## src/rtl/rcrc_pkg.sv

```systemverilog
// Shared constants, state encoding and the CRC-15 step for the receive-CRC sequencer.
package rcrc_pkg;

    localparam int              CRC_W      = 15;
    localparam logic [CRC_W-1:0] CRC_POLY  = 15'h4599;
    localparam int              RXCRC_BITS = 15;

    typedef enum logic [2:0] {
        IDLE    = 3'd0,
        CALC    = 3'd1,
        RXCRC   = 3'd2,
        COMPARE = 3'd3,
        DONE    = 3'd4
    } rcrc_state_e;

    // One mod-2 division step of the CAN CRC-15; the x^15 term is implicit.
    function automatic logic [CRC_W-1:0] crc_step(input logic [CRC_W-1:0] c, input logic b);
        logic fb;
        fb = b ^ c[CRC_W-1];
        return {c[CRC_W-2:0], 1'b0} ^ (fb ? CRC_POLY : '0);
    endfunction

endpackage

```

## src/rtl/rcrc_seq_if.sv

```systemverilog
// Bit-stream inputs and CRC/verdict outputs of the receive-CRC sequencer.
// Stats outputs frame_cnt/err_cnt exist only when RCRC_SEQ_STATS_EN is defined.
interface rcrc_seq_if;
    import rcrc_pkg::*;

    // bit_valid is a level strobe with no ready: a bit is consumed on the first
    // cycle bit_valid is high while the qualifier is armed; the source must hold it
    // low for MIN_GAP cycles before presenting the next bit.
    logic             start;
    logic             bit_valid;
    logic             bit_in;
    logic             crc_field;
    logic [CRC_W-1:0] crc_q;
    logic [CRC_W-1:0] rx_crc;
    logic             crc_ok;
    logic             crc_err;
    logic             strobe_err;
    logic             busy;
    rcrc_state_e      state_dbg;
`ifdef RCRC_SEQ_STATS_EN
    logic [15:0]      frame_cnt;
    logic [7:0]       err_cnt;
`endif

    modport master (
        output start, bit_valid, bit_in, crc_field,
`ifdef RCRC_SEQ_STATS_EN
        input  frame_cnt, err_cnt,
`endif
        input  crc_q, rx_crc, crc_ok, crc_err, strobe_err, busy, state_dbg
    );

    modport slave (
        input  start, bit_valid, bit_in, crc_field,
`ifdef RCRC_SEQ_STATS_EN
        output frame_cnt, err_cnt,
`endif
        output crc_q, rx_crc, crc_ok, crc_err, strobe_err, busy, state_dbg
    );

endinterface

```

## src/rtl/rcrc_edge_q.sv

```systemverilog
// Edge qualifier: turns the level bit strobe into one accept pulse per bit and
// flags rising edges that arrive before MIN_GAP low cycles have elapsed.
module rcrc_edge_q #(
    parameter int MIN_GAP = 1
) (
    input  logic clock,
    input  logic reset,
    input  logic bit_valid,
    output logic accept,
    output logic drop
);

    localparam int GW = (MIN_GAP > 1) ? $clog2(MIN_GAP) : 1;

    logic          armed;
    logic          bit_valid_d;
    logic [GW-1:0] gap_cnt;

    always_ff @(posedge clock or posedge reset) begin
        if (reset) begin
            armed       <= 1'b1;
            bit_valid_d <= 1'b0;
            gap_cnt     <= '0;
        end else begin
            bit_valid_d <= bit_valid;
            if (bit_valid) begin
                gap_cnt <= '0;
                armed   <= 1'b0;
            end else if (gap_cnt >= GW'(MIN_GAP - 1)) begin
                armed   <= 1'b1;
            end else begin
                gap_cnt <= gap_cnt + GW'(1);
            end
        end
    end

    assign accept = bit_valid && armed;
    assign drop   = bit_valid && !bit_valid_d && !armed;

endmodule

```

## src/rtl/rcrc_seq.sv

```systemverilog
// Receive-CRC sequencer: runs CRC-15 over SOF..data, captures the received CRC field
// and issues a registered verdict. Define RCRC_SEQ_STATS_EN for frame/error counters.
module rcrc_seq
    import rcrc_pkg::*;
#(
    parameter int MIN_GAP = 1
) (
    input  logic       clock,
    input  logic       reset,
    rcrc_seq_if.slave  bus
);

    rcrc_state_e      state;
    logic [CRC_W-1:0] crc_q;
    logic [CRC_W-1:0] rx_crc;
    logic [3:0]       bit_cnt;
    logic             crc_ok;
    logic             crc_err;
    logic             strobe_err;
    logic             busy;
    logic             accept;
    logic             drop;

    rcrc_edge_q #(.MIN_GAP(MIN_GAP)) u_edge_q (
        .clock     (clock),
        .reset     (reset),
        .bit_valid (bus.bit_valid),
        .accept    (accept),
        .drop      (drop)
    );

    always_ff @(posedge clock or posedge reset) begin
        if (reset) begin
            state      <= IDLE;
            crc_q      <= '0;
            rx_crc     <= '0;
            bit_cnt    <= '0;
            crc_ok     <= 1'b0;
            crc_err    <= 1'b0;
            strobe_err <= 1'b0;
            busy       <= 1'b0;
        end else begin
            if (drop) strobe_err <= 1'b1;
            // start outranks everything, including a bit accepted in the same cycle.
            if (bus.start) begin
                state      <= CALC;
                crc_q      <= '0;
                rx_crc     <= '0;
                bit_cnt    <= '0;
                crc_ok     <= 1'b0;
                crc_err    <= 1'b0;
                strobe_err <= 1'b0;
                busy       <= 1'b1;
            end else begin
                case (state)
                    CALC: if (accept) begin
                        if (!bus.crc_field) begin
                            crc_q <= crc_step(crc_q, bus.bit_in);
                        end else begin
                            rx_crc  <= {rx_crc[CRC_W-2:0], bus.bit_in};
                            bit_cnt <= 4'd1;
                            state   <= RXCRC;
                        end
                    end
                    RXCRC: if (accept) begin
                        if (!bus.crc_field) begin
                            crc_err <= 1'b1;
                            busy    <= 1'b0;
                            state   <= IDLE;
                        end else begin
                            rx_crc  <= {rx_crc[CRC_W-2:0], bus.bit_in};
                            bit_cnt <= bit_cnt + 4'd1;
                            if (bit_cnt == 4'(RXCRC_BITS - 1)) state <= COMPARE;
                        end
                    end
                    COMPARE: begin
                        crc_ok  <= (crc_q == rx_crc);
                        crc_err <= (crc_q != rx_crc);
                        busy    <= 1'b0;
                        state   <= DONE;
                    end
                    default: ;
                endcase
            end
        end
    end

    assign bus.crc_q      = crc_q;
    assign bus.rx_crc     = rx_crc;
    assign bus.crc_ok     = crc_ok;
    assign bus.crc_err    = crc_err;
    assign bus.strobe_err = strobe_err;
    assign bus.busy       = busy;
    assign bus.state_dbg  = state;

`ifdef RCRC_SEQ_STATS_EN
    logic        frame_err;
    logic        verdict_evt;
    logic        fail_evt;
    logic [15:0] frame_cnt;
    logic [7:0]  err_cnt;

    // A verdict is either the COMPARE result or a framing error in RXCRC.
    assign frame_err   = (state == RXCRC) && accept && !bus.crc_field;
    assign verdict_evt = !bus.start && ((state == COMPARE) || frame_err);
    assign fail_evt    = !bus.start && (((state == COMPARE) && (crc_q != rx_crc)) || frame_err);

    always_ff @(posedge clock or posedge reset) begin
        if (reset) begin
            frame_cnt <= '0;
            err_cnt   <= '0;
        end else begin
            if (verdict_evt && (frame_cnt != 16'hFFFF)) frame_cnt <= frame_cnt + 16'd1;
            if (fail_evt && (err_cnt != 8'hFF))         err_cnt   <= err_cnt + 8'd1;
        end
    end

    assign bus.frame_cnt = frame_cnt;
    assign bus.err_cnt   = err_cnt;
`endif

endmodule

```

## src/flat_wrapper.sv

```systemverilog
// flat-port wrapper written by rule: the top's interface ports become plain ports
module rcrc_seq_flat import rcrc_pkg::*;
#(
    parameter int MIN_GAP = 1
)
  (clock, reset, bus_start, bus_bit_valid, bus_bit_in, bus_crc_field, bus_crc_q, bus_rx_crc, bus_crc_ok, bus_crc_err, bus_strobe_err, bus_busy, bus_state_dbg);
  rcrc_seq_if bus_i ();
  input  logic clock;
  input  logic reset;
  input wire logic [$bits(bus_i.start)-1:0] bus_start;
  input wire logic [$bits(bus_i.bit_valid)-1:0] bus_bit_valid;
  input wire logic [$bits(bus_i.bit_in)-1:0] bus_bit_in;
  input wire logic [$bits(bus_i.crc_field)-1:0] bus_crc_field;
  output wire logic [$bits(bus_i.crc_q)-1:0] bus_crc_q;
  output wire logic [$bits(bus_i.rx_crc)-1:0] bus_rx_crc;
  output wire logic [$bits(bus_i.crc_ok)-1:0] bus_crc_ok;
  output wire logic [$bits(bus_i.crc_err)-1:0] bus_crc_err;
  output wire logic [$bits(bus_i.strobe_err)-1:0] bus_strobe_err;
  output wire logic [$bits(bus_i.busy)-1:0] bus_busy;
  output wire logic [$bits(bus_i.state_dbg)-1:0] bus_state_dbg;
  assign bus_i.start = bus_start;
  assign bus_i.bit_valid = bus_bit_valid;
  assign bus_i.bit_in = bus_bit_in;
  assign bus_i.crc_field = bus_crc_field;
  assign bus_crc_q = bus_i.crc_q;
  assign bus_rx_crc = bus_i.rx_crc;
  assign bus_crc_ok = bus_i.crc_ok;
  assign bus_crc_err = bus_i.crc_err;
  assign bus_strobe_err = bus_i.strobe_err;
  assign bus_busy = bus_i.busy;
  assign bus_state_dbg = bus_i.state_dbg;
  rcrc_seq #(.MIN_GAP(MIN_GAP)) u_core (.clock(clock), .reset(reset), .bus(bus_i));
endmodule
```

## config.mk

```make
export PLATFORM = ihp-sg13g2
export DESIGN_NAME = rcrc_seq_flat
export DESIGN_NICKNAME = d
export VERILOG_FILES = /design/src/rtl/rcrc_pkg.sv /design/src/rtl/rcrc_seq_if.sv /design/src/rtl/rcrc_edge_q.sv /design/src/rtl/rcrc_seq.sv /design/src/flat_wrapper.sv
export SDC_FILE = /design/constraint.sdc
export NUM_CORES = 1
export LEC_CHECK = 0
export BUFFER_PORTS_ARGS = -buffer_cell sg13g2_buf_4
export CORE_UTILIZATION = 50
export CTS_CLUSTER_SIZE = 4
export DETAILED_ROUTE_END_ITERATION = 6
export PLACE_DENSITY = 0.77
export SETUP_SLACK_MARGIN = 0.15
export SYNTH_ARGS = -nofsm -noshare
export SYNTH_HDL_FRONTEND = slang
export SYNTH_SLANG_ARGS = --single-unit
```

## constraint.sdc

```tcl
create_clock -name clock -period 1.1 [get_ports clock]
set_input_delay 0.055 -clock clock [delete_from_list [all_inputs] [get_ports clock]]
set_output_delay 0.055 -clock clock [all_outputs]
set_load 0.01 [all_outputs]
```

* After elaboration in Yosys (flattened, before gate mapping)
Index checks and enable logic that the tools add are counted.
** Word-level totals
- Register bits :: 43
- Bits of input ports :: 6
- Output and inout bits :: 37
** Operators by class
- Add/sub/neg operators :: 1
- Equality and inequality tests :: 13
- Muxes and demuxes :: 35
- Bitwise gates (word level) :: 2
- Reductions and logical operators :: 20
** Operators with widths (count)
- 2-to-1 mux 15 bit :: 9
- 2-to-1 mux 4 bit :: 5
- 2-to-1 mux 3 bit :: 6
- == test 15 bit :: 1
- inequality test 15 bit :: 1
- XOR 15 bit :: 1
- nonzero test 2 bit :: 6
- 2-to-1 mux 1 bit :: 11
- AND reduction 5 bit :: 2
- inequality test 3 bit (second input constant) :: 3
- case mux 3 bit (3 select lines) :: 1
- AND reduction 3 bit :: 3
- case mux 4 bit (2 select lines) :: 1
- == test 3 x 2 -> 1 bit (second input constant) :: 2
- inequality test 3 x 2 -> 1 bit (second input constant) :: 2
- nonzero test 3 bit :: 2
- adder 4 x 1 -> 4 bit (second input constant) :: 1
- == test 4 bit (second input constant) :: 1
- inequality test 4 x 3 -> 1 bit (second input constant) :: 1
- case mux 1 bit (2 select lines) :: 2
- nonzero test 4 bit :: 1
- == test 3 x 1 -> 1 bit (second input constant) :: 1
- logical AND 1 bit :: 3
- zero test 1 bit :: 2
- 3 further kinds :: 3

* Logic depth before layout (Yosys ltp)
- Depth after elaboration :: 7
- Depth in mapped cells :: 7
- Gate-level depth less buffers :: 4

* Cells and area by module
A second synthesis with hierarchy kept.
** Unflattened totals
- Cells, all modules :: 219
- Area total of the unflattened synthesis :: 3948.1 um2
** By module, submodules not included
- rcrc_seq :: instances 1, cells an instance 213, area an instance 3815.6 um2
- rcrc_edge_q :: instances 1, cells an instance 6, area an instance 132.5 um2

* Worst setup path before layout
Ideal clock, no wire load.
- Kind :: register -> register
- Start :: register u_core.state[1] (netlist: u_core.bus.state_dbg[1])
- End :: register u_core.rx_crc[4] (netlist: u_core.bus.rx_crc[4])
- Library setup time :: 0.127 ns
- Arrival :: 0.908 ns
- Path slack :: 0.065 ns
- Stages on the path, launching flop included :: 6
- Path buffers :: 1
- Period minus slack after synthesis :: 1.035 ns
- Cell sequence :: dfrbpq_1 xnor2_1 nor4_2 buf_8 nand2_2 a21oi_2
** On the way
- Word-level cells in the longest chain between the ends :: 4
** RTL lines
- start: declaration :: RTL line rcrc_seq.sv:13 : rcrc_state_e state;
- start signal: assignment :: RTL line rcrc_seq.sv:34 : state <= IDLE;
- start signal: assignment :: RTL line rcrc_seq.sv:46 : state <= CALC;
- start signal: assignment :: RTL line rcrc_seq.sv:62 : state <= RXCRC;
- == test 3 x 1 -> 1 bit or == test 3 x 2 -> 1 bit (tied branches) :: RTL line rcrc_seq.sv:55 : case (state)
- OR reduction 2 bit (no source line) (*)
- nonzero test 2 bit (no source line) (*)
- AND reduction 3 bit (no source line) (*)
- end signal: assignment :: RTL line rcrc_seq.sv:60 : rx_crc <= {rx_crc[CRC_W-2:0], bus.bit_in};
- end signal: assignment :: RTL line rcrc_seq.sv:71 : rx_crc <= {rx_crc[CRC_W-2:0], bus.bit_in};
- end: declaration :: RTL line rcrc_seq.sv:15 : logic [CRC_W-1:0] rx_crc;
Every way passes the cells marked *; elsewhere a longest branch is shown, timed or not.
A chain may end at the register's enable or synchronous reset.

* Final worst setup path
- Start :: register u_core.u_edge_q.armed
- End :: register u_core.rx_crc[1] (netlist: u_core.bus.rx_crc[1])
** On the way
- Word-level cells in the longest chain between the ends :: 3
** RTL lines
- start: declaration :: RTL line rcrc_edge_q.sv:15 : logic armed;
- start signal: assignment :: RTL line rcrc_edge_q.sv:21 : armed <= 1'b1;
- start signal: assignment :: RTL line rcrc_edge_q.sv:28 : armed <= 1'b0;
- start signal: assignment :: RTL line rcrc_edge_q.sv:30 : armed <= 1'b1;
- logical AND 1 bit :: RTL line rcrc_edge_q.sv:37 : assign accept = bit_valid && armed;
- nonzero test 2 bit (no source line)
- AND reduction 3 bit (no source line)
No other way between the ends.

==> tab_implementation.tex <==
\begin{tabular}{lr}
\hline
Metric & Value \\
\hline
\multicolumn{2}{l}{\textbf{Floorplanning}} \\
Die area & 15,700 sq um \\
Tapcell Cnt & 0 \\
Rows & 23 \\
Horiz. Die Dim & 125 microns \\
Starting density of the core & 52.3\% \\
Vertical extent of the die & 125 microns \\
Number of I/O pins & 43 \\
Area of the core & 7800 sq um \\
\multicolumn{2}{l}{\textbf{Clock tree}} \\
Clock tree from TritonCTS & done \\
Clock input transition at the sequential cells of the worst setup and hold paths & 40 ps \\
Clock tree root buffer cell & buf\_4 \\
Depth of the CTS H-tree & 3 \\
Number of buffers on the longest clock path & 2 \\
Clock net sink count & 43 \\
Clock latency reported for the late side of the worst-skew pair & 230 ps \\
Number of CTS-inserted buffers & 9 \\
\multicolumn{2}{l}{\textbf{Synth}} \\
Main combinational cell family by area after synthesis & simple AND/OR/NAND/NOR gates \\
Xor-xnor portion of the synthesized cell area & 8.17\% \\
Cell accounting for the most synthesized area & dfrbpq\_1 \\
Syn\_nets & 243 \\
Post-synthesis area per instance & 17.2 sq um \\
Cell area after synthesis & 4080 sq um \\
Share of synthesized cell area in and, or, nand and nor gates & 21.9\% \\
Number of distinct library cell variants in the gate-level netlist after synthesis & 31 \\
Sequential share of the synthesized area & 51.6\% \\
Top cell type's share of synthesized area & 51.6\% \\
Total of warnings raised by yosys & 1 \\
Mux contribution to synthesized area & 0.889\% \\
Ranking of synthesized cells by area & dfrbpq\_1 (52\%), nand2\_1 (9.1\%), xor2\_1 (5.3\%) \\
Compound-gate portion of the synthesized area & 12.8\% \\
Number of cells produced by synthesis & 237 \\
\#FFs+latches synth & 43 \\
\multicolumn{2}{l}{\textbf{Timing}} \\
Pins over their fanout limit & 0 \\
Fmax achieved & 931 MHz \\
Clock skew & 5.15 ps \\
Measured slew at the worst slew-check pin & 298 ps \\
Min cycle time layout & 1070 ps \\
Number of max-slew violations in the final report & 0 \\
Max transition margin & 88.1\% \\
Part of the cycle the worst path needs & 97.6\% \\
Smallest hold slack & 16.1 ps \\
Final hold violation count & 0 \\
Final Setup Violations & 0 \\
Setup repair after global routing missed its margin & yes \\
\multicolumn{2}{l}{\textbf{Critical path}} \\
CP endpoint kind & flop \\
Cells along the critical path & nand2b\_2, buf\_1, nor4\_2, buf\_2, buf\_8, nand2\_2, a21oi\_2 \\
Cell type of the slowest stage on the worst timing path & dfrbpq\_2 \\
Worst endpoint required time & 1200 ps \\
Largest delay share family, worst path & simple AND/OR/NAND/NOR gates \\
Worst setup path class & flop to flop \\
Critical Path AT & 1180 ps \\
Nature of the critical path startpoint & flop \\
R2R Path Start & u\_core.u\_edge\_q.armed\$\_DFF\_PP1\_ \\
Maximum fanout encountered on the critical timing path & 8 \\
Setup slack, reg-to-reg & 30 ps \\
Capture instance of the worst register-to-register path & u\_core.bus.rx\_crc[1]\$\_DFFE\_PP0P\_ \\
Largest incremental delay on the critical path & 190 ps \\
Buffering stage count on the worst path with inverters included & 3 \\
Worst Reg2Reg Path Length in Cells & 7 \\
\multicolumn{2}{l}{\textbf{Detailed routing}} \\
Final routed wirelength across all metal layers & 8.65 mm \\
Detailed-route via count & 2,022 \\
Iteration-0 DRC count of the detailed router & 101 \\
DRT Pass-1 Iters & 4 \\
Wire per inst & 25.2 microns \\
Via density per instance & 5.90 \\
Count of nets left with antenna violations after detail routing & 0 \\
Wire length on Metal2 & 4.72 mm \\
Detail Route Metal4 WL & 226 microns \\
DRC Markers & 0 \\
Metal3 Wirelength & 3.70 mm \\
\multicolumn{2}{l}{\textbf{Finish}} \\
Number of antenna diodes & 0 \\
Most used cells in the layout excluding fill and tap cells & buf\_4 (52), buf\_1 (39), dfrbpq\_1 (37) \\
Most common cell after layout, fill and taps aside & buf\_4 \\
Number of nets at the end of the flow & 346 \\
Final cell count without fillers & 343 \\
Layout overhead on the synthesized area & 35.8\% \\
Share of layout cells above drive strength 1 & 41.7\% \\
\multicolumn{2}{l}{\textbf{Min path}} \\
Hold path start & bus\_bit\_valid \\
Hold path endpoint & u\_core.bus.strobe\_err\$\_DFFE\_PP0P\_ \\
Hold Path Stages & 3 \\
Hold/Removal Path Class & primary input to flop \\
\multicolumn{2}{l}{\textbf{Power}} \\
Static Leakage & 183 nW \\
Post-route total power & 4.07 mW \\
Worst IR Drop VDD & 0.00627 V \\
Power density relative to cell area & 734 nW/um\^{}2 \\
\multicolumn{2}{l}{\textbf{Global route}} \\
Vias in the first global route & 2,034 \\
Total global-route track usage & 7.74\% \\
Wire length of the first global-routing pass & 13.4 mm \\
Largest net degree at the start of global routing & 9 \\
Congestion Overflow GR & 0 \\
Number of antenna violations at the first check in global routing & 0 \\
\multicolumn{2}{l}{\textbf{Placement}} \\
Dpl hpwl & 6.10 mm \\
Port-buffer cells & 42 \\
Routability-driven placement congestion ratio & 0.486 \\
Number of cells after detailed placement & 305 \\
\multicolumn{2}{l}{\textbf{Outcome}} \\
Outcome & finished clean \\
\multicolumn{2}{l}{\textbf{Job}} \\
MaxCap Viol Count & 0 \\
\hline
\end{tabular}
==> per-stage QoR <==
| step | worst slack (ps) | setup TNS [ps] | cell area, sq um | util [%] |
|---|---|---|---|---|
| after global placement | 8.65 | 0 | 4860 | 62.2 |
| after detailed placement | 28.2 | 0 | 4860 | 62.2 |
| after global routing | -24.4 | -75.7 | 5550 | 71.1 |
| after floorplan | 84.8 | 0 | 4110 | - |
| final | 26.3 | 0 | 5550 | 71.1 |
| after CTS | 76.2 | 0 | 5320 | 68.1 |
==> per-layer routing <==
| metal | up-vias | GRT usage (%) | part of all wire (%) |
|---|---|---|---|
| Metal5 | - | 0 | 0 |
| Metal4 | 0 | 0.121 | 2.6 |
| Metal3 | 42 | 11.6 | 43 |
| Metal2 | 929 | 20.4 | 55 |
| Metal1 | 1051 | - | - |
==> how the worst max path moves through the flow <==
stage / cells after the start / end / startpoint / slack [ps]
after floorplan: 5 / u_core.bus.rx_crc[4]$_DFFE_PP0P_ / u_core.bus.state_dbg[0]$_DFFE_PP0P_ / 80
after global placement: 4 / u_core.bus.crc_err$_DFFE_PP0P_ / u_core.bus.state_dbg[2]$_DFFE_PP0P_ / 9
after detailed placement: 4 / u_core.bus.crc_err$_DFFE_PP0P_ / u_core.bus.state_dbg[2]$_DFFE_PP0P_ / 30
after CTS: 4 / u_core.bit_cnt[1]$_DFFE_PP0P_ / u_core.u_edge_q.armed$_DFF_PP1_ / 80
after global routing: 6 / u_core.bus.rx_crc[14]$_DFFE_PP0P_ / u_core.u_edge_q.armed$_DFF_PP1_ / -20
final: 7 / u_core.bus.rx_crc[1]$_DFFE_PP0P_ / u_core.u_edge_q.armed$_DFF_PP1_ / 30
==> worst register-to-register path: stages, from the launching register on <==
cell and delay [ps]:
dfrbpq_2 190, nand2b_2 160, buf_1 100, nor4_2 150, buf_2 130, buf_8 90, nand2_2 60, a21oi_2 70
==> timing repair <==
action / in CTS / in global routing
resized for setup: 32 / 36
setup buffers: 16 / 6
hold buffers: 2 / 0
endpoints found under the setup margin: 37 / 38
pin swaps: 12 / 14
hold endpoints to repair: 3 / 0
==> synthesized netlist by cell type <==
cell	n
a21o_1	2
a21oi_1	23
a21oi_2	10
a221oi_1	2
a22oi_1	3
and2_1	1
and3_1	1
buf_1	5
buf_2	4
buf_8	3
dfrbpq_1	43
inv_1	9
mux2_1	2
nand2_1	51
nand2_2	10
nand2b_1	3
nand2b_2	1
nand3_1	2
nand3b_1	2
nand4_1	5
nor2_1	4
nor2b_1	4
nor3_1	2
nor4_1	6
nor4_2	2
o21ai_1	9
or2_1	2
or3_1	1
or4_1	2
xnor2_1	8
xor2_1	15
==> report_power, final <==
part	switching, mW	internal (mW)	total (mW)
Clock	0.353	0.314	0.667
Combinational	0.496	0.529	1.02
Sequential	0.0905	2.29	2.38
Total	0.939	3.13	4.07
==> area by class of cell <==
class | instances | area (sq um)
Inverter | 9 | 52.6
Fill cell | 347 | 2260
Clock inverter | 5 | 27.2
Sequential cell | 43 | 2120
Multi-Input combinational cell | 173 | 1970
Clock buffer | 9 | 131
Timing Repair Buffer | 104 | 1240
==> kinds of logic after synthesis <==
| group | count (synthesis) |
|---|---|
| AND/OR/NAND/NOR | 99 |
| AO/OA/AOI/OAI | 49 |
| flip-flops | 43 |
| XOR/XNOR | 23 |
| buffers and inverters | 21 |
| multiplexers | 2 |
==> registers in the layout, summed over array words and instances, names as in the netlist <==
signal                       flops
u_core.bit_cnt                   4
u_core.bus.busy                  1
u_core.bus.crc_err               1
u_core.bus.crc_ok                1
u_core.bus.crc_q                15
u_core.bus.rx_crc               15
u_core.bus.state_dbg             3
u_core.bus.strobe_err            1
u_core.u_edge_q.armed            1
u_core.u_edge_q.bit_valid_d      1
No activity file was read; power rests on OpenSTA's default activity.
